===== src/rtl/qar_mmio_initiator.sv =====
// Host-to-peripheral register initiator: sequences read, write and atomic set/clear-bit
// RMW commands onto the QAR word-addressed port, one command in flight, one response each.
module qar_mmio_initiator #(
    parameter int ADDR_W   = 5,
    parameter int DATA_W   = 32,
    parameter int MAX_ADDR = 11,
    parameter int RD_LAT   = 1
) (
    input  logic              clk,
    input  logic              rst,
    input  logic              cmd_valid,
    output logic              cmd_ready,
    input  logic [1:0]        cmd_op,
    input  logic [ADDR_W-1:0] cmd_addr,
    input  logic [DATA_W-1:0] cmd_data,
    output logic              rsp_valid,
    input  logic              rsp_ready,
    output logic [DATA_W-1:0] rsp_data,
    output logic              rsp_err,
    output logic              write_en,
    output logic              read_en,
    output logic [ADDR_W-1:0] addr_word,
    output logic [DATA_W-1:0] wdata,
    input  logic [DATA_W-1:0] rdata,
    output logic              busy
);

    typedef enum logic [2:0] {IDLE, RD_ISSUE, RD_WAIT, WR_ISSUE, RESP} state_t;

    localparam logic [1:0]        OP_RD    = 2'b00;
    localparam logic [1:0]        OP_WR    = 2'b01;
    localparam logic [1:0]        OP_SET   = 2'b10;
    localparam logic [ADDR_W-1:0] MAX_A    = ADDR_W'(MAX_ADDR);
    localparam logic [1:0]        LAST_CNT = 2'((RD_LAT > 0) ? RD_LAT - 1 : 0);

    state_t              state_q, state_d;
    logic [1:0]          op_q, op_d;
    logic [DATA_W-1:0]   mask_q, mask_d;
    logic [DATA_W-1:0]   res_q, res_d;
    logic [1:0]          cnt_q, cnt_d;
    logic                cmd_ready_q, cmd_ready_d;
    logic                rsp_valid_q, rsp_valid_d;
    logic [DATA_W-1:0]   rsp_data_q, rsp_data_d;
    logic                rsp_err_q, rsp_err_d;
    logic                write_en_q, write_en_d;
    logic                read_en_q, read_en_d;
    logic [ADDR_W-1:0]   addr_q, addr_d;
    logic [DATA_W-1:0]   wdata_q, wdata_d;
    logic                busy_q, busy_d;
    logic                rd_done;

    always_comb begin
        state_d     = state_q;
        op_d        = op_q;
        mask_d      = mask_q;
        res_d       = res_q;
        cnt_d       = cnt_q;
        cmd_ready_d = cmd_ready_q;
        rsp_valid_d = rsp_valid_q;
        rsp_data_d  = rsp_data_q;
        rsp_err_d   = rsp_err_q;
        write_en_d  = 1'b0;
        read_en_d   = 1'b0;
        addr_d      = addr_q;
        wdata_d     = wdata_q;
        rd_done     = 1'b0;

        unique case (state_q)
            IDLE: begin
                if (cmd_valid && cmd_ready_q) begin
                    cmd_ready_d = 1'b0;
                    op_d        = cmd_op;
                    mask_d      = cmd_data;
                    if (cmd_addr > MAX_A) begin
                        // Rejected command: answer directly, never touch the bus.
                        state_d     = RESP;
                        rsp_valid_d = 1'b1;
                        rsp_err_d   = 1'b1;
                        rsp_data_d  = '0;
                    end else if (cmd_op == OP_WR) begin
                        state_d    = WR_ISSUE;
                        write_en_d = 1'b1;
                        addr_d     = cmd_addr;
                        wdata_d    = cmd_data;
                        res_d      = cmd_data;
                    end else begin
                        state_d   = RD_ISSUE;
                        read_en_d = 1'b1;
                        addr_d    = cmd_addr;
                    end
                end
            end
            RD_ISSUE: begin
                if (RD_LAT == 0) begin
                    rd_done = 1'b1;
                end else begin
                    state_d = RD_WAIT;
                    cnt_d   = '0;
                end
            end
            RD_WAIT: begin
                if (cnt_q == LAST_CNT) rd_done = 1'b1;
                else                   cnt_d   = cnt_q + 2'd1;
            end
            WR_ISSUE: begin
                state_d     = RESP;
                rsp_valid_d = 1'b1;
                rsp_err_d   = 1'b0;
                rsp_data_d  = res_q;
            end
            RESP: begin
                if (rsp_ready) begin
                    state_d     = IDLE;
                    rsp_valid_d = 1'b0;
                    cmd_ready_d = 1'b1;
                end
            end
            default: state_d = IDLE;
        endcase

        // Read data capture: plain reads respond, RMW ops schedule the modified write.
        if (rd_done) begin
            if (op_q == OP_RD) begin
                state_d     = RESP;
                rsp_valid_d = 1'b1;
                rsp_err_d   = 1'b0;
                rsp_data_d  = rdata;
            end else begin
                state_d    = WR_ISSUE;
                write_en_d = 1'b1;
                res_d      = rdata;
                wdata_d    = (op_q == OP_SET) ? (rdata | mask_q) : (rdata & ~mask_q);
            end
        end

        busy_d = (state_d != IDLE);
    end

    always_ff @(posedge clk or posedge rst) begin
        if (rst) begin
            state_q     <= IDLE;
            op_q        <= OP_RD;
            mask_q      <= '0;
            res_q       <= '0;
            cnt_q       <= '0;
            cmd_ready_q <= 1'b1;
            rsp_valid_q <= 1'b0;
            rsp_data_q  <= '0;
            rsp_err_q   <= 1'b0;
            write_en_q  <= 1'b0;
            read_en_q   <= 1'b0;
            addr_q      <= '0;
            wdata_q     <= '0;
            busy_q      <= 1'b0;
        end else begin
            state_q     <= state_d;
            op_q        <= op_d;
            mask_q      <= mask_d;
            res_q       <= res_d;
            cnt_q       <= cnt_d;
            cmd_ready_q <= cmd_ready_d;
            rsp_valid_q <= rsp_valid_d;
            rsp_data_q  <= rsp_data_d;
            rsp_err_q   <= rsp_err_d;
            write_en_q  <= write_en_d;
            read_en_q   <= read_en_d;
            addr_q      <= addr_d;
            wdata_q     <= wdata_d;
            busy_q      <= busy_d;
        end
    end

    assign cmd_ready = cmd_ready_q;
    assign rsp_valid = rsp_valid_q;
    assign rsp_data  = rsp_data_q;
    assign rsp_err   = rsp_err_q;
    assign write_en  = write_en_q;
    assign read_en   = read_en_q;
    assign addr_word = addr_q;
    assign wdata     = wdata_q;
    assign busy      = busy_q;

endmodule


===== config.mk =====
export PLATFORM = asap7
export DESIGN_NAME = qar_mmio_initiator
export DESIGN_NICKNAME = d
export VERILOG_FILES = /design/src/rtl/qar_mmio_initiator.sv
export SDC_FILE = /design/constraint.sdc
export NUM_CORES = 1
export LEC_CHECK = 0
export ABC_AREA = 0
export BUFFER_PORTS_ARGS = -buffer_cell BUFx2_ASAP7_75t_R
export CAP_MARGIN = 10
export CORE_MARGIN = 1
export CORE_UTILIZATION = 40
export CORNER = BC
export DETAILED_ROUTE_END_ITERATION = 8
export SYNTH_ARGS = -nofsm -noshare
export SYNTH_HDL_FRONTEND = slang
export SYNTH_SLANG_ARGS = --single-unit

===== constraint.sdc =====
# times in ps, capacitances in fF
create_clock -name clk -period 1348 [get_ports clk]
set_input_delay 269.6 -clock clk [delete_from_list [all_inputs] [get_ports clk]]
set_output_delay 269.6 -clock clk [all_outputs]
set_load 2 [all_outputs]

==> results.txt, run 1 <==
----------------------------------------------------
[Run status]
  Outcome ... complete, no violations

[Global route]
  First-pass GRT wire length ... ~4100 um
  Total global routing overflow ... 0
  Overall track demand over capacity in global routing ... a little under a tenth
  Largest net degree at the start of global routing ... 67
  Vias in the first global route ... between 7000 and 8000

[Synth]
  Sequential-to-total area share from yosys stat ... 50.0%
  Netlist cell types ... 31
  Syn_area_per_cell ... approximately 0.15 sq um
  Netlist Area Pre-Place ... between 100 and 150 sq um
  Flip-flop cell with the highest count after synthesis ... DFFASRHQNx1
  Cell count after synthesis ... ~740
  Seq cells post-synth ... roughly 150
  Async SR Flop Fraction ... 100%
  Number of synthesis warnings ... 1

[Placed design]
  Input/output buffers ... approximately 150
  RePlAce Congestion ... 0.541
  Cell count after placement ... between 1000 and 1500
  Post-detail-place hpwl ... ~1700 um

[Timing]
  Worst clock skew ... 6.05 ps
  Min Tclk post-route ... 485 ps
  Tightest Pin Transition ... ~240 ps
  Setup repair after global routing missed its margin ... no
  Final worst-path cycle share ... 36.0%
  Setup TNS ... 0 ps
  Peak clock frequency supported by timing ... a little over 2000 MHz
  Final slew viol count ... 0
  Final Setup Violations ... 0
  Hold violation count in the final report ... 0
  Headroom to the max-slew limit ... 26.2%
  Fin Hold WS ... around 40 ps

[Critical path]
  Largest stage delay on the critical path ... approximately 77 ps
  Buffers & Inverters on Critical Path ... 3
  Depth of the critical timing path with buffers and inverters included ... 7
  Critical path data arrival time ... roughly 530 ps
  Nature of the critical path startpoint ... primary input
  Worst Reg-to-Reg Cells ... 4
  Ordered list of cells on the worst path ... BUFx2 -> AND3x1 -> AND4x2 -> BUFx3 -> AOI21x1 -> INVx1 -> AO21x1
  Worst reg2reg setup slack ... 920 ps
  Path type of the worst setup path ... primary input to flip-flop
  Highest fanout seen on the critical path ... 60
  Gate family responsible for the most delay along the worst path ... buffers and inverters
  Data required time of the worst path ... approximately 1400 ps
  Slowest CP cell ... BUFx3
  Type of element capturing the critical path ... flip-flop

[Cells and area]
  Number of antenna cells inserted ... 0
  Count of nets after finishing ... around 1100
  Layout overhead on the synthesized area ... 19.8%
  FILL cells ... roughly 1500
  Fin cells ... 1131
  Ratio of cells with drive above 1 in the final layout ... between 30% and 40%

[Clock network]
  TritonCTS Sinks ... ~150
  Number of resized instances in the post-cts repair step ... 0
  Register clock-pin slew on the reported worst setup and hold paths ... approximately 15 ps
  Post-CTS setup-driven buffer insertion count ... 0
  CTS Buf Count ... 17
  TritonCTS clock tree ... done
  Clock latency reported for the late side of the worst-skew pair ... approximately 65 ps
  Number of buffers on the longest clock path ... 2
  CTS H-tree depth ... 4
  Clock Root Buffer ... BUFx4
  Number of hold-repair buffers added at the cts stage ... 0

[Power and ir drop]
  Power density over the cells ... 7000 nW/um^2
  Peak VDD IR ... about 2.3 mV
  Leak pwr ... between 50 and 60 nW

[Min path]
  Hold Crit Depth ... 1
  Path category of the worst min-delay check ... flip-flop to flip-flop

[Route]
  Number of detailed-route iterations in the first pass ... 4
  Iteration-0 DRC count of the detailed router ... about 260
  Total routed wirelength ... 2660 um
  Routed via count divided by cell count ... approximately 7.3
  Count of nets left with antenna violations after detail routing ... 0
  Total number of vias ... ~8200
  Count of unresolved DRC violations after routing ... 0
  Routed WL per cell ... 2.35 um

[Floorplan]
  Number of placement rows ... 61
  CORE AREA ... approximately 270 sq um
  Width of the die ... between 15 and 20 um
  Number of ports placed on the die boundary ... 150
  Die extent in y ... ~19 um
  Starting Density ... between 40 and 50%
  Full die area ... ~350 sq um

[Flow run]
  Total of max-cap violations ... 0

----------------------------------------------------
==> cells in the mapped netlist, drive strengths merged, types with 2 or more instances <==
master     instances  share of area, %
DFFASRHQN        146                50
INV              144               5.7
BUF               61               4.6
OA22              58               7.6
AOI21             56               5.9
AO21              49               3.9
AO32              41               4.3
OA21              40               3.7
NAND2             39               3.1
AND2              37               2.9
AO222             28               4.4
AND3               7              0.57
OAI21              7              0.74
AND4               5              0.46
OR3                5              0.40
OR4                4              0.37
AND5               2              0.21
NOR2               2              0.16
OR2                2              0.16
OR5                2              0.21
==> per-stage QoR <==
step                      utilization (%)  setup WS (ps)  cell area (sq um)  power (mW)
after detailed placement             46.6            791                127       0.768
final                                48.5            863                132       0.928
after floorplan                         -            699                117       0.691
after global placement               46.5            792                127       0.766
after CTS                            48.5            852                132       0.930
after global routing                 48.5            847                132       0.961
==> kinds of logic after synthesis <==
logic type	synth area share [%]
AOI/OAI and AO/OA	30.7
buffers and inverters	10.3
DFF	50.0
other	0.0395
and+or+nand+nor	8.74
xor gates and xnor gates	0.145
==> cells in the final DEF, fill, tap and decap left out, drive strengths merged, types with 7 or more instances in the layout <==
cell type | netlist | routed
AO32 | 41 | 41
TIEHI | 1 | 146
INV | 144 | 152
AND2 | 37 | 37
AO222 | 28 | 28
AOI21 | 56 | 56
OA21 | 40 | 40
NAND2 | 39 | 39
OA22 | 58 | 58
BUF | 61 | 177
OAI21 | 7 | 7
DFFASRHQN | 146 | 146
AND3 | 7 | 7
AO21 | 49 | 49
==> layer usage <==
metal,part of all wire (%),track usage [%],routed length (um),up-vias
M1,-,-,-,2939
M7,0,0,0,-
M5,3.3,2.53,89,0
M4,10,3.42,266,84
M3,47,17.8,1240,517
M2,40,22.5,1060,4700
M6,0,0,0,0
==> path summary, 6_finish.rpt <==
| path | from | to |
|---|---|---|
| worst min-delay path | rsp_valid | rsp_valid |
| min in group asynchronous | rst | mask_q[3] |
| max in group asynchronous | rst | cmd_ready |
| worst max register to register | op_q[0] | rsp_data[25] |
| worst min register to register | rsp_valid | rsp_valid |
| worst max-delay path | cmd_valid | state_q[1] |
==> power breakdown <==
part,switching (mW),internal [mW]
Clock,0.0706,0.0922
Sequential,0.0625,0.280
Combinational,0.195,0.228
Total,0.328,0.600
==> area by class of cell <==
| cell class | instances | area (sq um) | area share (%) |
|---|---|---|---|
| Sequential cell | 146 | 55.3 | 41.8 |
| Multi-Input combinational cell | 387 | 43.9 | 33.1 |
| Timing Repair Buffer | 155 | 11.6 | 8.77 |
| Tie cell | 146 | 6.39 | 4.82 |
| Inverter | 144 | 6.36 | 4.80 |
| Clock buffer | 22 | 4.26 | 3.21 |
| Tap cell | 122 | 3.56 | 2.69 |
| Clock inverter | 9 | 1.06 | 0.803 |
==> registers in the layout (all words and copies together) (netlist names), 2 cells and up <==
name and flops:
res_q 32, wdata 32, rsp_data 32, op_q 2, cnt_q 2, mask_q 32
addr_word 5, state_q 3
Note: power is estimated with default switching activity, not from simulation.
==> run 2, diff against run 1 <==
==> constraint.sdc (replaced) <==
# times in ps, capacitances in fF
create_clock -name clk -period 430 [get_ports clk]
set_input_delay 86 -clock clk [delete_from_list [all_inputs] [get_ports clk]]
set_output_delay 86 -clock clk [all_outputs]
set_load 2 [all_outputs]
==> run 2 against run 1 <==
  * Worst hold slack got worse by 2.5 ps
  * Total power rose to 3.1 times the previous value
  * Clock skew fell by 1.0 ps
  * Via count rose by 1.3%
  * Clock-buffer cell count fell by 3
  * Routed wire length fell by 1.3%
  * Cell area rose by 0.21%
  * Non-clock buffer count rose by 6
  * Cell count rose by 0.62%
  * Register-to-register slack got worse by 770 ps
  * Sequential share of layout area fell by 0.087 points
  * Utilization rose by 0.10 points
  * Largest power group unchanged
==> results.txt, run 2 (synthesis results as in run 1) <==
----------------------------------------------------
[Flow run]
  Total of max-cap violations ... 0

[Placed design]
  Input/output buffers ... 149
  Setup slack after placement ... about 150 ps
  Post-detail-place hpwl ... 1730 um
  RePlAce Congestion ... approximately 0.53
  Cell Area, Placed ... 128 sq um
  Cell count after placement ... between 1000 and 1500

[Cells and area]
  Ratio of cells with drive above 1 in the final layout ... between 30% and 40%
  Fin cells ... about 1100
  Top library cells by usage in the layout, fill and taps aside ... 149 x BUFx2, 146 x DFFASRHQNx1, 146 x TIEHIx1, 142 x INVx1, 58 x OA22x2
  Layout overhead on the synthesized area ... 20.0%
  Count of nets after finishing ... between 1000 and 1500
  Most common library cell in the layout ignoring fill and taps ... BUFx2
  Finished Cell Area ... approximately 130 sq um
  Core Util, Final ... 48.6%
  Number of antenna cells inserted ... 0

[Critical path]
  Ordered list of cells on the worst path ... INVx1 -> AND4x1 -> AO32x1 -> OA22x2
  Type of element capturing the critical path ... flip-flop
  Slowest CP cell ... AND4x1
  Startpoint of the lowest-slack register-to-register path ... state_q[1]
  Largest stage delay on the critical path ... 98 ps
  Nature of the critical path startpoint ... flip-flop
  Path type of the worst setup path ... flip-flop to flip-flop
  Crit path from ... state_q[1]
  Data required time of the worst path ... ~480 ps
  Critical path data arrival time ... between 300 and 400 ps
  Highest fanout seen on the critical path ... 34

[Timing]
  Final worst-path cycle share ... around two thirds
  Worst path setup slack after routing ... ~150 ps
  Min Tclk post-route ... 279 ps
  Tightest Pin Transition ... between 200 and 250 ps
  Setup repair after global routing missed its margin ... no
  Fin Hold WS ... 37.1 ps
  Peak clock frequency supported by timing ... roughly 3600 MHz
  Worst clock skew ... between 5 and 6 ps
  Final Setup Violations ... 0
  Setup TNS ... 0 ps
  Final slew viol count ... 0
  Hold violation count in the final report ... 0
  Headroom to the max-slew limit ... 24.6%

[Route]
  Count of unresolved DRC violations after routing ... 0
  Iteration-0 DRC count of the detailed router ... between 200 and 250
  Total number of vias ... about 8300
  Routed WL per cell ... 2.31 um
  Routed via count divided by cell count ... roughly 7.3
  Count of nets left with antenna violations after detail routing ... 0
  Total routed wirelength ... 2620 um
  Number of detailed-route iterations in the first pass ... 4

[Clock network]
  Register clock-pin slew on the reported worst setup and hold paths ... around 15 ps
  CTS Buf Count ... 17
  Clock latency reported for the late side of the worst-skew pair ... 64 ps
  TritonCTS Sinks ... around 150
  Number of buffers on the longest clock path ... 2
  Number of resized instances in the post-cts repair step ... 0
  Number of hold-repair buffers added at the cts stage ... 0
  TritonCTS clock tree ... done
  Clock Root Buffer ... BUFx4
  Post-CTS setup-driven buffer insertion count ... 0
  CTS H-tree depth ... 4

[Power and ir drop]
  Power density over the cells ... about 22000 nW/um^2
  Leak pwr ... between 50 and 60 nW
  Peak VDD IR ... between 7 and 8 mV
  Total power ... between 2 and 3 mW

[Global route]
  Largest net degree at the start of global routing ... 71
  Top Usage Layer GRT ... M2
  Vias in the first global route ... about 7400
  Overall track demand over capacity in global routing ... a little under a tenth
  M2 Use GR ... between 20% and 30%
  Global Route M3 Usage ... about 17%
  Total global routing overflow ... 0
  First-pass GRT wire length ... ~4000 um
  M4 global-route usage ... under 10%

[Floorplan]
  Width of the die ... ~19 um
  CORE AREA ... between 200 and 300 sq um
  Full die area ... ~350 sq um
  Starting Density ... between 40 and 50%
  Die extent in y ... around 19 um
  Number of placement rows ... around 60
  Number of ports placed on the die boundary ... 150

[Run status]
  Outcome ... complete, no violations

[Min path]
  Hold path start ... cmd_data[26]
  Path category of the worst min-delay check ... primary input to flip-flop

----------------------------------------------------
[run 2: cell count changes in the layout (fill, tap and decap cells not counted), sizes merged]
cell     before  now
INV         152  157
BUF         177  180
CKINVDC       1    0
[run 2: worst max-delay path, delay by kind of cell, from the launching register on]
kind	cells	cell delay [ps]
flip-flops	1	69
AND/OR/NAND/NOR	1	98
AO/OA/AOI/OAI	2	56
buffers and inverters	1	36
[run 2: power breakdown]
group	internal, mW	switching, mW	total, mW
sequential	0.877	0.184	1.06
combinational	0.714	0.617	1.33
clock	0.261	0.230	0.491
[run 2: cell type report]
cell class              count  area, sq um
clock buffers              19         3.72
clock inverters            13         1.24
fillers                  1454          140
inverters                 144         6.36
multi-input cells         387         43.9
flip-flops and latches    146         55.3
well taps                 122         3.56
tie cells                 146         6.39
repair buffers            161         12.3
[run 2: routing by layer]
metal | part of all wire, % | wire (um) | vias to the layer above
M1 | - | - | 2952
M5 | 3.2 | 83 | 0
M4 | 9.7 | 255 | 92
M2 | 41 | 1070 | 4754
M7 | 0 | 0 | -
M6 | 0 | 0 | 0
M3 | 46 | 1220 | 549
[run 2: worst paths after layout]
kind	endpoint	slack, ps	cells past startpoint
worst max-delay path	wdata[25]	151	4
min in group asynchronous	mask_q[6]	46	2
worst max register to register	wdata[25]	151	4
worst min register to register	rsp_valid	39	1
worst min-delay path	mask_q[26]	37	2
max in group asynchronous	mask_q[19]	259	3
==> run 3, diff against run 2 <==
--- a/config.mk
+++ b/config.mk
@@ -5,7 +5,7 @@
 export SDC_FILE = /design/constraint.sdc
 export NUM_CORES = 1
 export LEC_CHECK = 0
-export ABC_AREA = 0
+export ABC_AREA = 1
 export BUFFER_PORTS_ARGS = -buffer_cell BUFx2_ASAP7_75t_R
 export CAP_MARGIN = 10
 export CORE_MARGIN = 1
==> constraint.sdc (replaced) <==
# times in ps, capacitances in fF
create_clock -name clk -period 240 [get_ports clk]
set_input_delay 48 -clock clk [delete_from_list [all_inputs] [get_ports clk]]
set_output_delay 48 -clock clk [all_outputs]
set_load 2 [all_outputs]
==> run 3 against run 2 <==
  * Clock-buffer cell count unchanged
  * Die area up 7.0%
  * Cell area grew 13%
  * Largest power group unchanged
==> results.txt, run 3 <==
----------------------------------------------------
[Min path]
  Hold path start ... rdata[5]
  Hold Crit Depth ... 3
  Path category of the worst min-delay check ... primary input to flip-flop
  Destination of the worst hold path ... rsp_data[5]

[Cells and area]
  FILL cells ... around 1600
  Layout overhead on the synthesized area ... 25.9%
  Most common library cell in the layout ignoring fill and taps ... BUFx2
  Core Util, Final ... roughly 51%
  Count of nets after finishing ... about 1300
  Number of antenna cells inserted ... 0
  Ratio of cells with drive above 1 in the final layout ... 23.6%
  Top library cells by usage in the layout, fill and taps aside ... 217 x BUFx2, 154 x INVx1, 146 x DFFASRHQNx1, 146 x TIEHIx1, 125 x NAND2x1

[Synth]
  Number of synthesis warnings ... 1
  Most numerous cell in the Yosys netlist ... INVx1
  List of most frequent post-synthesis cells ... 155 x INVx1, 146 x DFFASRHQNx1, 125 x NAND2x1, 123 x NOR2x1
  Cell count after synthesis ... a little under 900
  Synth area leaders ... DFFASRHQNx1 46%, NAND2x1 9.2%, NOR2x1 9.0%
  Syn_area_per_cell ... between 0.1 and 0.15 sq um
  Async SR Flop Fraction ... 100%
  Seq cells post-synth ... around 150
  Cell type with the highest aggregate area in the netlist ... DFFASRHQNx1
  Share of the synthesized area in the top cell type ... a little under half
  Netlist Area Pre-Place ... about 120 sq um
  Sequential-to-total area share from yosys stat ... a little under half
  Flip-flop cell with the highest count after synthesis ... DFFASRHQNx1
  Netlist cell types ... 23

[Power and ir drop]
  Internal Dissipation ... 3.14 mW
  Total power ... roughly 5.4 mW
  Total net switching power ... 2.28 mW
  Leak pwr ... between 70 and 80 nW
  Peak VDD IR ... ~9.7 mV
  Part of the total power dissipated in the clock network ... roughly 16%
  Power density over the cells ... around 36000 nW/um^2
  Comb power frac ... about half
  Part of the power in registers ... roughly a third
  Net Sw Frac ... between 40% and 50%

[Floorplan]
  Width of the die ... a little under 20 um
  Number of placement rows ... 63
  Full die area ... ~370 sq um
  CORE AREA ... 293 sq um
  Number of ports placed on the die boundary ... 150
  Die extent in y ... 19.3 um
  Starting Density ... around two fifths

[Route]
  Number of detailed-route iterations in the first pass ... 4
  Count of nets left with antenna violations after detail routing ... 0
  Total routed wirelength ... about 2600 um
  Count of unresolved DRC violations after routing ... 0
  Routed WL per cell ... 1.91 um
  Iteration-0 DRC count of the detailed router ... between 100 and 150
  Total number of vias ... between 8000 and 9000
  Routed via count divided by cell count ... between 6 and 7

[Critical path]
  Data required time of the worst path ... around 300 ps
  Nature of the critical path startpoint ... flip-flop
  Critical register-to-register path endpoint ... res_q[17]
  Worst reg2reg setup slack ... approximately 6.7 ps
  Highest fanout seen on the critical path ... 65
  Startpoint of the lowest-slack register-to-register path ... state_q[1]
  Worst Reg-to-Reg Cells ... 7
  Type of element capturing the critical path ... flip-flop
  Critical path data arrival time ... about 290 ps
  Path type of the worst setup path ... flip-flop to flip-flop

[Timing]
  Worst path setup slack after routing ... ~6.7 ps
  Peak clock frequency supported by timing ... about 4300 MHz
  Hold violation count in the final report ... 0
  Setup repair after global routing missed its margin ... no
  Tightest Pin Transition ... 126 ps
  Headroom to the max-slew limit ... around 61%
  Setup TNS ... 0 ps
  Min Tclk post-route ... 233 ps
  Worst clock skew ... 4.19 ps
  Final worst-path cycle share ... 97.2%
  Final slew viol count ... 0
  Final Setup Violations ... 0

[Global route]
  Vias in the first global route ... 8328
  Total global routing overflow ... 0
  Overall track demand over capacity in global routing ... between 8 and 9%
  First-pass GRT wire length ... approximately 4200 um
  Largest net degree at the start of global routing ... 66

[Placed design]
  Post-detail-place hpwl ... between 1500 and 2000 um
  Setup slack after placement ... approximately 22 ps
  RePlAce Congestion ... between 0.5 and 0.6
  Input/output buffers ... 149

[Flow run]
  Total of max-cap violations ... 0

[Clock network]
  CTS H-tree depth ... 4
  TritonCTS Sinks ... approximately 150
  Post-CTS setup-driven buffer insertion count ... 0
  CTS Buf Count ... 17
  TritonCTS clock tree ... done
  Clock latency reported for the late side of the worst-skew pair ... around 63 ps
  Register clock-pin slew on the reported worst setup and hold paths ... roughly 14 ps
  Number of buffers on the longest clock path ... 2
  Clock Root Buffer ... BUFx4

[Run status]
  Outcome ... complete, no violations

----------------------------------------------------
[run 3: cell count changes after synthesis, moves of 31 or more]
| cell | change |
|---|---|
| OA21x2 | -40 |
| NOR2x1 | +121 |
| OAI21x1 | +61 |
| AND2x2 | -31 |
| NAND2x1 | +87 |
| OA22x2 | -57 |
| AND3x1 | +31 |
| AO32x1 | -41 |
[run 3: kinds of logic (layout without fill, tap and decap cells)]
| group | after synthesis | in the layout | synth area share, % |
|---|---|---|---|
| DFF | 146 | 146 | 46.4 |
| buffers and inverters | 205 | 434 | 9.17 |
| AOI/OAI and AO/OA | 231 | 231 | 21.3 |
| other | 1 | 146 | 0.0367 |
| and+or+nand+nor | 303 | 303 | 23.1 |
[run 3: layer usage]
| layer | share of wire, % | wire length (um) | global-route usage (%) |
|---|---|---|---|
| M2 | 40 | 1060 | 21.0 |
| M3 | 49 | 1290 | 18.1 |
| M4 | 8.1 | 214 | 2.66 |
| M5 | 3.1 | 83 | 2.40 |
| M6 | 0 | 0 | 0 |
| M7 | 0 | 0 | 0 |
[run 3: worst max path at each step]
stage                     from           to  slack [ps]
floorplan           state_q[2]  rsp_data[0]          42
global placement    state_q[1]    wdata[31]          25
detailed placement  state_q[1]    wdata[31]          22
CTS                 state_q[1]    res_q[20]          15
global route        state_q[1]    res_q[18]           3
finish              state_q[1]    res_q[17]           7
[run 3: metrics by stage]
| stage | hold WS, ps | std cells | instance area, sq um |
|---|---|---|---|
| after floorplan | 36.8 | 1031 | 126 |
| after global placement | 38.1 | 1287 | 140 |
| after detailed placement | 38.2 | 1287 | 140 |
| after CTS | 0.0581 | 1380 | 150 |
| after global routing | 0.109 | 1386 | 150 |
| final | 3.55 | 1386 | 150 |
[run 3: cell type report]
cell class	count	area, sq um	area share, %
Clock buffer	19	3.67	2.45
Multi-Input combinational cell	534	53.0	35.3
Sequential cell	146	55.3	36.9
Inverter	156	6.87	4.57
Tie cell	146	6.39	4.25
Clock inverter	13	1.65	1.10
Tap cell	126	3.67	2.45
Timing Repair Buffer	246	19.5	13.0
[run 3: power groups by stage]
stage                     clock network (mW)  logic [mW]  registers, mW
after detailed placement                   0        2.76           1.78
after floorplan                            0        2.26           1.75
after CTS                              0.886        2.80           1.76
after global routing                   0.916        2.94           1.78
after global placement                     0        2.75           1.78
final                                  0.876        2.78           1.76
[run 3: critical path, cell delays in order (launching register included)]
cell	delay (ps)
DFFASRHQNx1	69
NAND3x1	32
NOR2x2	15
AND3x2	20
BUFx24	29
AOI22x1	20
BUFx2	17
NAND2x1	6
[run 3: timing repair]
action | 4_1_cts | 5_1_grt
endpoints found under the hold margin | 79 | 8
hold buffers | 61 | 6
resized for setup | 0 | 0
